### config.mk
export PLATFORM = ihp-sg13g2
export DESIGN_NAME = uart_rx
export DESIGN_NICKNAME = d
export VERILOG_FILES = /design/src/rtl/uart_rx.sv
export SDC_FILE = /design/constraint.sdc
export NUM_CORES = 1
export LEC_CHECK = 0
export ABC_AREA = 1
export BUFFER_PORTS_ARGS = -buffer_cell sg13g2_buf_2
export CAP_MARGIN = 20
export CORE_MARGIN = 24
export CORE_UTILIZATION = 58
export CTS_CLUSTER_DIAMETER = 80
export DETAILED_ROUTE_END_ITERATION = 10
export PLACE_DENSITY = 0.81
export RECOVER_POWER = 100
export SYNTH_ARGS = -nofsm -noshare
export SYNTH_HDL_FRONTEND = slang
export SYNTH_SLANG_ARGS = --single-unit
### constraint.sdc
create_clock -name CLK -period 1.28 [get_ports CLK]
set_input_delay 0.192 -clock CLK [delete_from_list [all_inputs] [get_ports CLK]]
set_output_delay 0.192 -clock CLK [all_outputs]
set_load 0.01 [all_outputs]
### src/rtl/uart_rx.sv
// UART receiver with 2-flop input synchronizer and OVS-times oversampling.
// Recovers start(0) / WIDTH data bits LSB first / optional parity / stop(1)
// frames and hands the word on with a single-cycle valid strobe.
//
// Ports:
//   CLK        clock; one bit period lasts OVS cycles
//   RST        asynchronous active-low reset
//   RX_IN      serial line, idles high, asynchronous to CLK
//   PAR_EN     1 = frame carries a parity bit (latched at START entry)
//   PAR_TYP    0 = even, 1 = odd parity (latched at START entry)
//   P_DATA     last good received word
//   DATA_VALID one-cycle pulse when P_DATA has just been updated
//   PAR_ERR    parity mismatch on the last completed frame
//   STP_ERR    stop bit sampled low on the last completed frame
//   BUSY       high whenever the receiver is not idle
module uart_rx #(
  parameter int WIDTH = 8,
  parameter int OVS   = 8
) (
  input  logic             CLK,
  input  logic             RST,
  input  logic             RX_IN,
  input  logic             PAR_EN,
  input  logic             PAR_TYP,
  output logic [WIDTH-1:0] P_DATA,
  output logic             DATA_VALID,
  output logic             PAR_ERR,
  output logic             STP_ERR,
  output logic             BUSY
);

  localparam int EW = $clog2(OVS);
  localparam int BW = (WIDTH > 1) ? $clog2(WIDTH) : 1;

  localparam logic [EW-1:0] SAMP_A    = EW'(OVS / 2 - 1);
  localparam logic [EW-1:0] SAMP_B    = EW'(OVS / 2);
  localparam logic [EW-1:0] SAMP_C    = EW'(OVS / 2 + 1);
  localparam logic [EW-1:0] LAST_EDGE = EW'(OVS - 1);
  localparam logic [BW-1:0] LAST_BIT  = BW'(WIDTH - 1);

  typedef enum logic [2:0] {
    IDLE,
    START,
    DATA,
    PARITY,
    STOP
  } state_e;

  state_e            state_q, state_d;
  logic              sync1_q, sync2_q;
  logic [EW-1:0]     edge_cnt_q, edge_cnt_d;
  logic [BW-1:0]     bit_cnt_q, bit_cnt_d;
  logic              samp_a_q, samp_a_d;
  logic              samp_b_q, samp_b_d;
  logic [WIDTH-1:0]  shift_q, shift_d;
  logic              par_en_q, par_en_d;
  logic              par_typ_q, par_typ_d;
  logic              mismatch_q, mismatch_d;
  logic [WIDTH-1:0]  p_data_q, p_data_d;
  logic              valid_q, valid_d;
  logic              par_err_q, par_err_d;
  logic              stp_err_q, stp_err_d;

  logic              rx_s;
  logic              bit_maj;
  logic              decide;
  logic              last_edge;

  // Two-flop synchronizer; flops reset high so reset never looks like a start bit.
  always_ff @(posedge CLK or negedge RST) begin
    if (!RST) begin
      sync1_q <= 1'b1;
      sync2_q <= 1'b1;
    end else begin
      sync1_q <= RX_IN;
      sync2_q <= sync1_q;
    end
  end

  assign rx_s      = sync2_q;
  assign decide    = (edge_cnt_q == SAMP_C);
  assign last_edge = (edge_cnt_q == LAST_EDGE);

  // Majority of the two stored mid-bit samples and the live third sample,
  // so a single-cycle glitch around the bit centre is voted out.
  assign bit_maj = (samp_a_q & samp_b_q) | (samp_a_q & rx_s) | (samp_b_q & rx_s);

  // All receiver state registers.
  always_ff @(posedge CLK or negedge RST) begin
    if (!RST) begin
      state_q    <= IDLE;
      edge_cnt_q <= '0;
      bit_cnt_q  <= '0;
      samp_a_q   <= 1'b1;
      samp_b_q   <= 1'b1;
      shift_q    <= '0;
      par_en_q   <= 1'b0;
      par_typ_q  <= 1'b0;
      mismatch_q <= 1'b0;
      p_data_q   <= '0;
      valid_q    <= 1'b0;
      par_err_q  <= 1'b0;
      stp_err_q  <= 1'b0;
    end else begin
      state_q    <= state_d;
      edge_cnt_q <= edge_cnt_d;
      bit_cnt_q  <= bit_cnt_d;
      samp_a_q   <= samp_a_d;
      samp_b_q   <= samp_b_d;
      shift_q    <= shift_d;
      par_en_q   <= par_en_d;
      par_typ_q  <= par_typ_d;
      mismatch_q <= mismatch_d;
      p_data_q   <= p_data_d;
      valid_q    <= valid_d;
      par_err_q  <= par_err_d;
      stp_err_q  <= stp_err_d;
    end
  end

  // Next-state logic. The stop bit is judged at its centre and the FSM
  // returns to IDLE on that same edge, leaving half a bit of slack so a
  // transmitter sending frames back to back is never missed.
  always_comb begin
    state_d    = state_q;
    edge_cnt_d = edge_cnt_q;
    bit_cnt_d  = bit_cnt_q;
    samp_a_d   = samp_a_q;
    samp_b_d   = samp_b_q;
    shift_d    = shift_q;
    par_en_d   = par_en_q;
    par_typ_d  = par_typ_q;
    mismatch_d = mismatch_q;
    p_data_d   = p_data_q;
    valid_d    = 1'b0;
    par_err_d  = par_err_q;
    stp_err_d  = stp_err_q;

    if (state_q != IDLE) begin
      edge_cnt_d = last_edge ? '0 : edge_cnt_q + 1'b1;
      if (edge_cnt_q == SAMP_A) samp_a_d = rx_s;
      if (edge_cnt_q == SAMP_B) samp_b_d = rx_s;
    end

    case (state_q)
      IDLE: begin
        edge_cnt_d = '0;
        bit_cnt_d  = '0;
        if (!rx_s) begin
          state_d    = START;
          par_en_d   = PAR_EN;
          par_typ_d  = PAR_TYP;
          mismatch_d = 1'b0;
        end
      end

      START: begin
        if (decide && bit_maj) begin
          state_d    = IDLE;
          edge_cnt_d = '0;
        end else if (last_edge) begin
          state_d = DATA;
        end
      end

      DATA: begin
        if (decide) shift_d = {bit_maj, shift_q[WIDTH-1:1]};
        if (last_edge) begin
          if (bit_cnt_q == LAST_BIT) begin
            bit_cnt_d = '0;
            state_d   = par_en_q ? PARITY : STOP;
          end else begin
            bit_cnt_d = bit_cnt_q + 1'b1;
          end
        end
      end

      PARITY: begin
        if (decide) mismatch_d = bit_maj ^ (^shift_q) ^ par_typ_q;
        if (last_edge) state_d = STOP;
      end

      STOP: begin
        if (decide) begin
          state_d    = IDLE;
          edge_cnt_d = '0;
          stp_err_d  = ~bit_maj;
          par_err_d  = par_en_q & mismatch_q;
          if (bit_maj && !(par_en_q && mismatch_q)) begin
            p_data_d = shift_q;
            valid_d  = 1'b1;
          end
        end
      end

      default: state_d = IDLE;
    endcase
  end

  assign P_DATA     = p_data_q;
  assign DATA_VALID = valid_q;
  assign PAR_ERR    = par_err_q;
  assign STP_ERR    = stp_err_q;
  assign BUSY       = (state_q != IDLE);

endmodule

### ihp-sg13g2_excerpts/config.mk
# Some lines of ihp-sg13g2/config.mk
# The design's config.mk overrides what is set with ?=.
export DONT_USE_CELLS += \
sg13g2_lgcp_1 \
sg13g2_sighold \
sg13g2_slgcp_1 \
sg13g2_dfrbp_2
export MIN_ROUTING_LAYER    ?= Metal2
export MAX_ROUTING_LAYER    ?= Metal5
### ihp-sg13g2_excerpts/tech.lef
# Some lines of ihp-sg13g2/lef/sg13g2_tech.lef
LAYER Metal1
  TYPE ROUTING ;
  DIRECTION HORIZONTAL ;
  PITCH 0.42 ;
  WIDTH 0.16 ;
END Metal1
LAYER Metal2
  TYPE ROUTING ;
  DIRECTION VERTICAL ;
  PITCH 0.48 ;
  WIDTH 0.20 ;
END Metal2
LAYER Metal3
  TYPE ROUTING ;
  DIRECTION HORIZONTAL ;
  PITCH 0.42 ;
  WIDTH 0.20 ;
END Metal3
LAYER Metal4
  TYPE ROUTING ;
  DIRECTION VERTICAL ;
  PITCH 0.48 ;
  WIDTH 0.20 ;
END Metal4
LAYER Metal5
  TYPE ROUTING ;
  DIRECTION HORIZONTAL ;
  PITCH 0.42 ;
  WIDTH 0.20 ;
END Metal5
# Some lines of ihp-sg13g2/lef/sg13g2_stdcell.lef
SITE CoreSite
  CLASS CORE ;
  SIZE 0.48 BY 3.78 ;
END CoreSite
### ihp-sg13g2_excerpts/setRC.tcl
# Some lines of ihp-sg13g2/setRC.tcl
# Resistance in kohm and capacitance in pF, per um of wire. Final timing uses extracted values instead.
set_layer_rc -layer Metal2 -resistance 2.53519E-03 -capacitance 1.69121E-04
set_layer_rc -layer Metal3 -resistance 1.54329E-03 -capacitance 1.82832E-04
set_layer_rc -layer Metal4 -resistance 6.31424E-04 -capacitance 1.66454E-04
set_layer_rc -layer Metal5 -resistance 6.84051E-04 -capacitance 8.57431E-05
set_wire_rc -signal -resistance 2.07259E-03 -capacitance 1.73072E-04
set_wire_rc -clock -resistance 2.48603E-03 -capacitance 1.44812E-04
### ihp-sg13g2_excerpts/cells.lib
/* Parts of the Liberty data used for synthesis and timing (excerpt, values as in the source).
   Cells: for some kinds of gate, the type with the most instances after synthesis (run 1). Some
   cells of the worst setup path after layout (run 1) are included. Some of that path's arcs have
   their delay table, with only the index points near the path's slews and loads. Other cells,
   attributes and tables are omitted. */
/* ihp-sg13g2/lib/sg13g2_stdcell_typ_1p20V_25C.lib */
library (sg13g2_stdcell_typ_1p20V_25C) {
  delay_model : table_lookup;
  capacitive_load_unit (1,pf);
  leakage_power_unit : "1pW";
  time_unit : "1ns";
  voltage_unit : "1V";
  input_threshold_pct_fall : 50;
  input_threshold_pct_rise : 50;
  nom_temperature : 25;
  nom_voltage : 1.2;
  output_threshold_pct_fall : 50;
  output_threshold_pct_rise : 50;
  slew_lower_threshold_pct_fall : 20;
  slew_lower_threshold_pct_rise : 20;
  slew_upper_threshold_pct_fall : 80;
  slew_upper_threshold_pct_rise : 80;
  operating_conditions (sg13g2_stdcell_typ_1p20V_25C) {
    process : 1;
    temperature : 25;
    voltage : 1.2;
  }
  lu_table_template (TIMING_DELAY_7x7ds1) {
    variable_1 : input_net_transition;
    variable_2 : total_output_net_capacitance;
  }
  cell (sg13g2_buf_1) {
    area : 7.2576;
    pin (X) {
      direction : "output";
      function : "A";
      max_capacitance : 0.3;
      timing () {
        related_pin : "A";
        timing_sense : positive_unate;
        timing_type : combinational;
        cell_fall (TIMING_DELAY_7x7ds1) {
          index_1 ("0.0186, 0.0966");
          index_2 ("0.0234, 0.039, 0.0648");
          values ( \
            "0.107891, 0.142774, 0.200168", \
            "0.142136, 0.177085, 0.234525" \
          );
        }
      }
    }
    pin (A) {
      direction : "input";
      capacitance : 0.00226339;
    }
  }
  cell (sg13g2_dfrbpq_1) {
    area : 48.9888;
    cell_leakage_power : 510.516;
    pin (Q) {
      direction : "output";
      function : "IQ";
      max_capacitance : 0.3;
    }
    pin (CLK) {
      direction : "input";
      capacitance : 0.00276968;
    }
    pin (D) {
      direction : "input";
      capacitance : 0.00141962;
    }
    pin (RESET_B) {
      direction : "input";
      capacitance : 0.00508666;
    }
    ff (IQ,IQN) {
      clear : "RESET_B'";
      clocked_on : "CLK";
      next_state : "D";
    }
  }
  cell (sg13g2_inv_1) {
    area : 5.4432;
    cell_leakage_power : 63.0032;
    pin (Y) {
      direction : "output";
      function : "!(A)";
      max_capacitance : 0.3;
    }
    pin (A) {
      direction : "input";
      capacitance : 0.00286745;
    }
  }
  cell (sg13g2_nand2_1) {
    area : 7.2576;
    cell_leakage_power : 81.2456;
    pin (Y) {
      direction : "output";
      function : "!(A*B)";
      max_capacitance : 0.3;
      timing () {
        related_pin : "A";
        timing_sense : negative_unate;
        timing_type : combinational;
        cell_fall (TIMING_DELAY_7x7ds1) {
          index_1 ("0.174, 0.3294");
          index_2 ("0.001, 0.0234, 0.039");
          values ( \
            "0.0657727, 0.201198, 0.27019", \
            "0.083334, 0.257155, 0.338092" \
          );
        }
      }
    }
    pin (A) {
      direction : "input";
      capacitance : 0.00288593;
    }
    pin (B) {
      direction : "input";
      capacitance : 0.00297812;
    }
  }
  cell (sg13g2_nor2_1) {
    area : 7.2576;
    cell_leakage_power : 82.9235;
    pin (Y) {
      direction : "output";
      function : "!(A+B)";
      max_capacitance : 0.3;
      timing () {
        related_pin : "B";
        timing_sense : negative_unate;
        timing_type : combinational;
        cell_rise (TIMING_DELAY_7x7ds1) {
          index_1 ("0.0186, 0.0966, 0.174");
          index_2 ("0.001, 0.0234");
          values ( \
            "0.0354437, 0.167884", \
            "0.0583183, 0.203188", \
            "0.0706742, 0.236449" \
          );
        }
      }
    }
    pin (A) {
      direction : "input";
      capacitance : 0.00304068;
    }
    pin (B) {
      direction : "input";
      capacitance : 0.00291906;
    }
  }
  cell (sg13g2_o21ai_1) {
    area : 9.072;
    cell_leakage_power : 126.64;
    pin (Y) {
      direction : "output";
      function : "!((A1+A2)*B1)";
      max_capacitance : 0.3;
      timing () {
        related_pin : "A2";
        timing_sense : negative_unate;
        timing_type : combinational;
        cell_rise (TIMING_DELAY_7x7ds1) {
          index_1 ("0.0186, 0.0966, 0.174");
          index_2 ("0.001, 0.0234, 0.039");
          values ( \
            "0.0584838, 0.216364, 0.323736", \
            "0.0878974, 0.251992, 0.359716", \
            "0.108542, 0.286795, 0.394957" \
          );
        }
      }
    }
    pin (A1) {
      direction : "input";
      capacitance : 0.00337155;
    }
    pin (A2) {
      direction : "input";
      capacitance : 0.0033406;
    }
    pin (B1) {
      direction : "input";
      capacitance : 0.00320963;
    }
  }
}
# ---- Use of the excerpt's cells after synthesis (run 1)
# cell n area_um2
set synth_cell_usage {}
lappend synth_cell_usage {nand2_1 43 312.1}
lappend synth_cell_usage {dfrbpq_1 35 1714.6}
lappend synth_cell_usage {o21ai_1 24 217.7}
lappend synth_cell_usage {inv_1 23 125.2}
lappend synth_cell_usage {nor2_1 15 108.9}
lappend synth_cell_usage {{other types (16)} 48 553.3}
lappend synth_cell_usage {{all cells} 188 3031.7}

# ---- Slew, load and delay along the final worst setup path (run 1)
# With extracted wires. A load is pins plus wire; the timer also models wire resistance, so a delay can differ from the table's value at that load.
dict set report layout_path_start {
  path_type {reg2reg}
  launch_clock_arrival_ns 0.2251
}
# cell pins edge_in_out input_wire_delay_ns input_transition_ns load_cap_pF arc_delay_ns out_arrival_ns
set layout_arcs {}
lappend layout_arcs {dfrbpq_1 CLK->Q rise->fall 0.0000 0.0444 0.0233 0.2212 0.4463}
lappend layout_arcs {nor2_1 B->Y fall->rise 0.0003 0.0776 0.0199 0.1722 0.6188}
lappend layout_arcs {nand2_1 A->Y rise->fall 0.0002 0.1816 0.0125 0.1369 0.7559}
lappend layout_arcs {nor2_2 A->Y fall->rise 0.0001 0.1078 0.0098 0.0942 0.8502}
lappend layout_arcs {nand2_2 A->Y rise->fall 0.0001 0.0654 0.0271 0.1044 0.9546}
lappend layout_arcs {buf_1 A->X fall->fall 0.0006 0.0958 0.0318 0.1603 1.1156}
lappend layout_arcs {o21ai_1 A2->Y fall->rise 0.0005 0.1045 0.0050 0.1197 1.2357}
dict set report layout_path_end {
  arrival_time_ns 1.2358
  required_ns 1.3653
  setup_slack_ns 0.1296
}

==> impl_metrics.py, run 1 <==
metrics = {
    "grt": {
        "antenna_found_initial": 0,
        "gr-total-overflow": 0,
        "grt_pass1_vias": 1384,
        "grt_start_max_net_pins": 9,
        "grt_usage_pct": 5.02,
        "grt_pass1_wl_mm": 8.01,
    },
    "critical_path": {
        "endpoint_kind": "flop",
        "crit_required_ns": 1.37,
        "worstPathMaxFanout": 8,
        "start_kind": "flop",
        "crit_type": "flop to flop",
        "reg2reg_slack_ns": 0.13,
        "ff2ff_path_depth": 6,
        "r2r-end": "P_DATA[5]",
        "regToRegStartpoint": "state_q[0]",
        "worstPathArrival_ns": 1.24,
    },
    "finish": {
        "final_common_cell": "nand2_1",
        "final_cell_mix": "nand2_1, dfrbpq_1, inv_1, o21ai_1, buf_1",
        "seq_area_um2": 1710,
        "drive_above_1_share_pct": 8.48,
        "synthToLayoutAreaGrowth_pct": 9.22,
        "multi_input_area_um2": 1110,
        "n_antenna_cell": 0,
        "fillCellCount": 243,
        "stdcell_area_um2": 3310,
        "final_core_util_pct": 67.6,
        "nets": 226,
        "instances_no_fill": 224,
    },
    "die": {
        "pin_count": 17,
        "start_util_pct": 61.9,
        "chipWidth_um": 120,
        "dieArea_um2": 14500,
        "rows": 18,
        "taps": 0,
        "die_y_um": 120,
        "coreArea_um2": 4900,
    },
    "logic_synthesis": {
        "ys_warn_count": 1,
        "synth_cell_types": 21,
        "synth_cells": 188,
        "ys_seq_elements": 35,
        "syn_area_um2": 3030,
        "yosysSeqAreaShare_pct": 56.6,
        "syn_avg_cell_area_um2": 16.1,
        "synth_nets": 193,
    },
    "sta": {
        "post-route-period-util_pct": 89.9,
        "skew_ns": 0.00782,
        "hold_viol": 0,
        "slew_headroom_pct": 91.0,
        "tightest_slew_ns": 0.226,
        "drv_slew": 0,
        "layout_min_cycle_time_ns": 1.15,
        "finalSetupViolCount": 0,
        "max_freq_mhz": 869,
        "rsz0062_at_grt": "false",
        "fanout_violations": 0,
        "finalSetupTns_ns": 0,
    },
    "clock_network": {
        "postCtsResizedCells": 0,
        "cts_setup_buffers": 0,
        "cts_max_level": 3,
        "tritoncts": "built",
        "cts_buffers": 9,
        "cts-root-buf": "buf_4",
        "cts_sinks": 35,
        "cts.clk_slew.worst_paths_ns": 0.04,
        "cts_max_path_buffers": 2,
        "cts_hold_buf": 0,
        "clkLatencyLatePin_ns": 0.23,
    },
    "pwr": {
        "ir_worst_vdd_uv": 15900,
        "swShare_pct": 25.2,
        "pwr-share-comb_pct": 20.9,
        "power.internal_mw": 2.27,
        "pwr-share-clk_pct": 17.3,
        "total_power_mw": 3.03,
        "power.sequential.fraction_pct": 61.9,
        "p_leak_nw": 113,
        "p_per_area_nw_per_um2": 915,
        "power_switching_mw": 0.765,
    },
    "min_path": {
        "whs_path_depth": 2,
        "hold_class": "input pin to flop",
        "whs_endpoint": "sync1_q",
        "min_from": "RX_IN",
    },
    "place": {
        "placed_area_um2": 3190,
        "port_buffers": 16,
        "dp_hpwl_mm": 3.73,
        "gp_congestion": 0.503,
        "dp.cells": 210,
    },
    "status": {
        "status": "finished clean",
    },
    "detailed_routing": {
        "wire_per_inst_um": 21.1,
        "drt_pre_antenna_iters": 4,
        "antenna_left": 0,
        "drcViolationCount": 0,
        "drt_first_iter_violations": 98,
        "metal2Wirelength_mm": 2.44,
        "vias": 1360,
        "via_per_inst": 6.07,
        "routed_wl_mm": 4.73,
        "wl_metal4_um": 210,
        "metal3_length_mm": 2.08,
    },
    "run": {
        "drv_cap": 0,
    },
}
[worst max-delay path by stage]
stage,slack (ns),depth (start not counted),endpoint,start
global placement,0.25,7,P_DATA[7],edge_cnt_q[0]
global route,0.03,7,P_DATA[6],edge_cnt_q[2]
detailed placement,0.16,7,P_DATA[5],edge_cnt_q[2]
CTS,0.14,7,P_DATA[5],edge_cnt_q[2]
floorplan,0.36,7,P_DATA[0],edge_cnt_q[0]
finish,0.13,6,P_DATA[5],state_q[0]
[worst max-delay path, cell delays in order, from the launching register on]
cell and delay, ns:
dfrbpq_1 0.22, nor2_1 0.17, nand2_1 0.14, nor2_2 0.09
nand2_2 0.10, buf_1 0.16, o21ai_1 0.12
[layout make-up]
cell class,instances,share of cell area [%]
clock inverters,5,0.822
repair buffers,24,5.42
inverters,26,4.55
multi-input cells,125,33.5
flip-flops and latches,35,51.8
clock buffers,9,3.95
[through the flow]
| stage | setup slack [ns] | hold WS, ns |
|---|---|---|
| after detailed placement | 0.162 | 0.191 |
| after global placement | 0.247 | 0.188 |
| after floorplan | 0.356 | 0.184 |
| final | 0.130 | 0.0745 |
| after CTS | 0.140 | 0.0689 |
| after global routing | 0.0343 | 0.0574 |
[Yosys cell counts]
cell	n	area, um2
a21oi_1	8	72.6
nor3_1	1	9.07
nor2_1	15	109
nor2b_1	2	18.1
dfrbpq_1	35	1710
o21ai_1	24	218
inv_4	1	10.9
inv_1	23	125
xor2_1	3	43.5
nand2b_1	4	36.3
nand2_1	43	312
xnor2_1	8	116
nor2_2	3	32.7
nand3_1	5	45.4
nor3_2	1	16.3
a22oi_1	3	32.5
nand2_2	3	32.7
inv_2	2	14.5
and3_1	1	12.7
nand3b_1	1	12.7
buf_8	2	47.2
[layer usage]
layer / global-route usage (%) / part of all wire (%) / vias up
Metal5: 0 / 0 / -
Metal4: 0.165 / 4.4 / 0
Metal3: 7.77 / 44 / 42
Metal2: 12.7 / 52 / 624
Metal1: - / - / 694
[flip-flops by register name (all words and copies together), names as in the netlist]
register,cells
DATA_VALID,1
PAR_ERR,1
P_DATA,8
STP_ERR,1
bit_cnt_q,3
edge_cnt_q,3
mismatch_q,1
par_en_q,1
par_typ_q,1
rx_s,1
samp_a_q,1
samp_b_q,1
shift_q,8
state_q,3
sync1_q,1
[cells by family (layout without fill, tap and decap cells)]
group	after synthesis	count (layout)	synth area share, %
AOI/OAI and AO/OA	35	35	10.6
xor gates and xnor gates	11	11	5.27
buffers and inverters	28	64	6.52
DFF	35	35	56.6
and+or+nand+nor	79	79	21.0
[power by group through the flow]
| stage | sequential, mW | clock (mW) | combinational (mW) |
|---|---|---|---|
| final | 1.88 | 0.523 | 0.632 |
| after global placement | 1.88 | 0 | 0.600 |
| after global routing | 1.90 | 0.586 | 0.709 |
| after floorplan | 1.87 | 0 | 0.483 |
| after CTS | 1.88 | 0.534 | 0.645 |
| after detailed placement | 1.90 | 0 | 0.637 |
Note: power is estimated with default switching activity, not from simulation.
==> run 2, diff against run 1 <==
REMOVE_ABC_BUFFERS = 1   (was default)
TNS_END_PERCENT = 20   (was default)
==> impl_metrics.py, run 2 (synthesis results as in run 1) <==
metrics = {
    "critical_path": {
        "path_cells": "inv_2, nor3_2, nand2_2, nor2_2, nand2_2, buf_1, o21ai_1",
        "crit_required_ns": 1.36,
        "r2r-end": "P_DATA[5]",
        "critPathMaxStageDelay_ns": 0.23,
        "reg2reg_slack_ns": 0.14,
        "crit_top_cell": "nand2_2",
        "worstPathArrival_ns": 1.22,
        "ff2ff_path_depth": 7,
        "crit_type": "flop to flop",
        "endpoint_kind": "flop",
        "start_kind": "flop",
        "worstPathMaxFanout": 8,
        "cp_slowest_cell": "dfrbpq_1",
        "critPathLaunch": "edge_cnt_q[2]",
        "regToRegStartpoint": "edge_cnt_q[2]",
    },
    "sta": {
        "setup_slack_ns": 0.142,
        "skew_ns": 0.00398,
        "rsz0062_at_grt": "false",
        "finalSetupViolCount": 0,
        "layout_min_cycle_time_ns": 1.14,
        "max_freq_mhz": 879,
        "tightest_slew_ns": 0.223,
        "fanout_violations": 0,
        "drv_slew": 0,
        "hold_viol": 0,
        "finalSetupTns_ns": 0,
        "slew_headroom_pct": 91.1,
        "post-route-period-util_pct": 88.9,
    },
    "grt": {
        "gr-total-overflow": 0,
        "grt_pass1_vias": 1275,
        "grt_pass1_wl_mm": 7.60,
        "antenna_found_initial": 0,
        "grt_usage_pct": 4.85,
        "grt_start_max_net_pins": 9,
    },
    "place": {
        "gp_congestion": 0.502,
        "dp_hpwl_mm": 3.55,
        "dp_worst_setup_slack_ns": 0.177,
        "port_buffers": 16,
        "placed_area_um2": 3190,
    },
    "detailed_routing": {
        "drt_first_iter_violations": 93,
        "antenna_left": 0,
        "wire_per_inst_um": 20.7,
        "vias": 1293,
        "routed_wl_mm": 4.63,
        "drcViolationCount": 0,
        "via_per_inst": 5.77,
        "drt_pre_antenna_iters": 4,
    },
    "finish": {
        "synthToLayoutAreaGrowth_pct": 9.46,
        "final_common_cell": "nand2_1",
        "fillCellCount": 245,
        "stdcell_area_um2": 3320,
        "n_antenna_cell": 0,
        "drive_above_1_share_pct": 9.38,
        "final_cell_mix": "nand2_1, dfrbpq_1, inv_1, o21ai_1, buf_1",
        "nets": 226,
    },
    "clock_network": {
        "clkLatencyLatePin_ns": 0.21,
        "cts_hold_buf": 0,
        "cts_max_level": 3,
        "cts.clk_slew.worst_paths_ns": 0.04,
        "cts_buffers": 9,
        "cts_sinks": 35,
        "cts-root-buf": "buf_4",
        "cts_setup_buffers": 0,
        "cts_max_path_buffers": 2,
        "postCtsResizedCells": 0,
        "tritoncts": "built",
    },
    "pwr": {
        "p_leak_nw": 113,
        "ir_worst_vdd_uv": 6110,
        "p_per_area_nw_per_um2": 911,
    },
    "die": {
        "start_util_pct": 61.9,
        "rows": 18,
        "coreArea_um2": 4900,
        "dieArea_um2": 14500,
        "chipWidth_um": 120,
        "die_y_um": 120,
        "pin_count": 17,
        "taps": 0,
    },
    "min_path": {
        "hold_class": "input pin to flop",
        "min_from": "RX_IN",
        "whs_path_depth": 2,
        "whs_endpoint": "sync1_q",
    },
    "run": {
        "drv_cap": 0,
    },
    "status": {
        "status": "finished clean",
    },
}
-- run 2: cell types whose count changed in the layout (fill, tap and decap cells not counted) --
cell    change
nor2_2      +2
nor2_1      -2
-- run 2: final cells by class --
class                           count  area, um2  share of cell area, %
Sequential cell                    35       1710                   51.7
Multi-Input combinational cell    125       1120                   33.6
Timing Repair Buffer               24        180                   5.41
Inverter                           26        151                   4.54
Clock buffer                        9        131                   3.94
Clock inverter                      5       27.2                  0.820
-- run 2: routing by layer --
layer / up-vias / wire length [um] / global-route usage, %
Metal3: 31 / 2090 / 7.67
Metal4: 0 / 165 / 0
Metal5: - / 0 / 0
Metal1: 692 / - / -
Metal2: 570 / 2380 / 12.2
-- run 2: report_power, final --
| group | total, mW | switching [mW] | internal, mW |
|---|---|---|---|
| sequential | 1.87 | 0.114 | 1.76 |
| clock | 0.520 | 0.251 | 0.269 |
| combinational | 0.628 | 0.389 | 0.239 |
| total | 3.02 | 0.755 | 2.27 |
-- run 2: worst max-delay path by stage --
stage | end | cells past startpoint | slack (ns)
2_1_floorplan | P_DATA[0] | 6 | 0.36
3_3_place_gp | P_DATA[6] | 7 | 0.19
3_5_place_dp | P_DATA[7] | 7 | 0.18
4_1_cts | P_DATA[5] | 7 | 0.14
5_1_grt | P_DATA[5] | 7 | 0.03
6_report | P_DATA[5] | 7 | 0.14
-- run 2: worst max-delay path, delay by kind of cell (launching register included) --
kind                   cells  cell delay (ns)
AND/OR/NAND/NOR            4             0.44
flip-flops                 1             0.23
buffers and inverters      2             0.21
AO/OA/AOI/OAI              1             0.12
-- run 2: metrics by stage --
step / std cells / utilization, % / power [mW] / hold WS (ns)
after global routing: 224 / 67.7 / 3.19 / 0.0668
final: 224 / 67.7 / 3.02 / 0.0848
after global placement: 210 / 65.1 / 2.48 / 0.185
after detailed placement: 210 / 65.1 / 2.53 / 0.198
after CTS: 224 / 68.3 / 3.05 / 0.0772
after floorplan: 186 / - / 2.35 / 0.184
==> run 3, diff against run 2 <==
CELL_PAD_IN_SITES_DETAIL_PLACEMENT = 1   (was default)
CELL_PAD_IN_SITES_GLOBAL_PLACEMENT = 1   (was default)
CORE_UTILIZATION = 46   (was 58)
GPL_TIMING_DRIVEN = 0   (was default)
PLACE_DENSITY = 0.8   (was 0.81)
==> impl_metrics.py, run 3 (synthesis results as in run 1) <==
metrics = {
    "status": {
        "status": "finished clean",
    },
    "sta": {
        "tightest_slew_ns": 0.235,
        "fanout_violations": 0,
        "layout_min_cycle_time_ns": 1.16,
        "post-route-period-util_pct": 90.8,
        "fin_hold_ws_ns": 0.0766,
        "rsz0062_at_grt": "false",
        "hold_viol": 0,
        "drv_slew": 0,
        "finalSetupViolCount": 0,
        "setup_slack_ns": 0.118,
        "skew_ns": 0.00220,
        "max_freq_mhz": 860,
        "slew_headroom_pct": 90.6,
    },
    "critical_path": {
        "endpoint": "shift_q[6]",
        "r2r-end": "shift_q[6]",
        "crit_type": "flop to flop",
        "start_kind": "flop",
        "critPathLaunch": "state_q[2]",
        "crit_cells": 7,
        "regToRegStartpoint": "state_q[2]",
        "cp_slowest_cell": "dfrbpq_1",
        "ff2ff_path_depth": 7,
        "worstPathMaxFanout": 8,
        "reg2reg_slack_ns": 0.12,
        "crit_top_cell": "buf_2",
        "critPathBufInv": 2,
        "critPathMaxStageDelay_ns": 0.25,
        "worstPathArrival_ns": 1.26,
        "endpoint_kind": "flop",
        "crit_required_ns": 1.37,
        "path_delay_family": "simple AND/OR/NAND/NOR gates",
        "path_cells": "nor2_1, nand2_2, nor2_2, buf_2, buf_2, nand2_1, o21ai_1",
    },
    "grt": {
        "metal3_usage_pct": 7.39,
        "grt_pass1_wl_mm": 8.81,
        "antenna_found_initial": 0,
        "grt_pass1_vias": 1461,
        "grtUsagemetal2_pct": 12.5,
        "grt_start_max_net_pins": 9,
        "grt_usage_pct": 4.83,
        "gr-total-overflow": 0,
        "grt_use_metal4_pct": 0,
        "top_usage_layer": "Metal2",
    },
    "finish": {
        "n_antenna_cell": 0,
        "nets": 227,
        "stdcell_area_um2": 3340,
        "fillCellCount": 436,
        "final_cell_mix": "nand2_1, dfrbpq_1, inv_1, o21ai_1",
        "synthToLayoutAreaGrowth_pct": 10.1,
        "multi_input_area_um2": 1120,
        "seq_area_um2": 1720,
        "drive_above_1_share_pct": 12.0,
        "final_common_cell": "nand2_1",
    },
    "die": {
        "taps": 0,
        "chipWidth_um": 129,
        "rows": 20,
        "start_util_pct": 49.4,
        "coreArea_um2": 6130,
        "dieArea_um2": 16700,
        "pin_count": 17,
        "die_y_um": 129,
    },
    "pwr": {
        "power.sequential.fraction_pct": 62.0,
        "total_power_mw": 3.03,
        "swShare_pct": 25.1,
        "ir_worst_vdd_uv": 9250,
        "p_leak_nw": 164,
        "pwr-share-clk_pct": 17.1,
        "p_per_area_nw_per_um2": 909,
        "power.internal_mw": 2.27,
        "pwr-share-comb_pct": 20.9,
        "power_switching_mw": 0.762,
    },
    "clock_network": {
        "cts_max_level": 3,
        "cts_sinks": 35,
        "cts_max_path_buffers": 2,
        "cts_setup_buffers": 0,
        "cts-root-buf": "buf_4",
        "tritoncts": "built",
        "cts.clk_slew.worst_paths_ns": 0.04,
        "clkLatencyLatePin_ns": 0.22,
        "cts_buffers": 9,
    },
    "detailed_routing": {
        "metal2Wirelength_mm": 2.85,
        "metal3_length_mm": 2.26,
        "drcViolationCount": 0,
        "antenna_left": 0,
        "wl_metal4_um": 71,
        "drt_first_iter_violations": 95,
        "routed_wl_mm": 5.18,
        "drt_pre_antenna_iters": 4,
        "vias": 1287,
        "via_per_inst": 5.72,
        "wire_per_inst_um": 23.0,
    },
    "place": {
        "dp_worst_setup_slack_ns": -0.0249,
        "port_buffers": 16,
        "placed_area_um2": 3200,
        "gp_congestion": 0.464,
        "dp_hpwl_mm": 4.09,
    },
    "min_path": {
        "hold_class": "input pin to flop",
    },
    "run": {
        "drv_cap": 0,
    },
}
[run 3: worst min path at each step]
stage | startpoint | slack (ns) | depth (start not counted) | to
floorplan | sync1_q | 0.18 | 0 | rx_s
global placement | sync1_q | 0.19 | 0 | rx_s
finish | RX_IN | 0.08 | 2 | sync1_q
global route | RX_IN | 0.06 | 2 | sync1_q
CTS | RX_IN | 0.07 | 2 | sync1_q
detailed placement | sync1_q | 0.19 | 0 | rx_s
[run 3: what timing repair did]
item / in CTS / in global routing
pin swaps: 0 / 0
cloned: 0 / 0
resized for setup: 2 / 5
endpoints found under the setup margin: 9 / 9
hold buffers: 0 / 0
[run 3: power groups by stage]
| stage | Clock, mW | Combinational (mW) | Sequential [mW] |
|---|---|---|---|
| 3_3_place_gp | 0 | 0.598 | 1.88 |
| 4_1_cts | 0.538 | 0.650 | 1.88 |
| 3_5_place_dp | 0 | 0.644 | 1.90 |
| 2_1_floorplan | 0 | 0.480 | 1.87 |
| 6_report | 0.519 | 0.635 | 1.88 |
| 5_1_grt | 0.583 | 0.728 | 1.90 |
[run 3: layer usage]
metal,share of wire (%),vias up
Metal3,44,13
Metal2,55,579
Metal4,1.4,0
Metal5,0,-
Metal1,-,695
[run 3: cell type report]
type                    instances  area share (%)
clock buffers                   9            3.91
clock inverters                 5           0.815
inverters                      26            4.35
multi-input cells             125            33.4
flip-flops and latches         35            51.4
repair buffers                 25            6.09
[run 3: through the flow]
stage                     cells  util, %  TNS [ns]
after floorplan             186        -         0
after global placement      202     51.0         0
after detailed placement    211     52.1   -0.0811
after CTS                   225     54.7         0
after global routing        225     54.4         0
final                       225     54.4         0
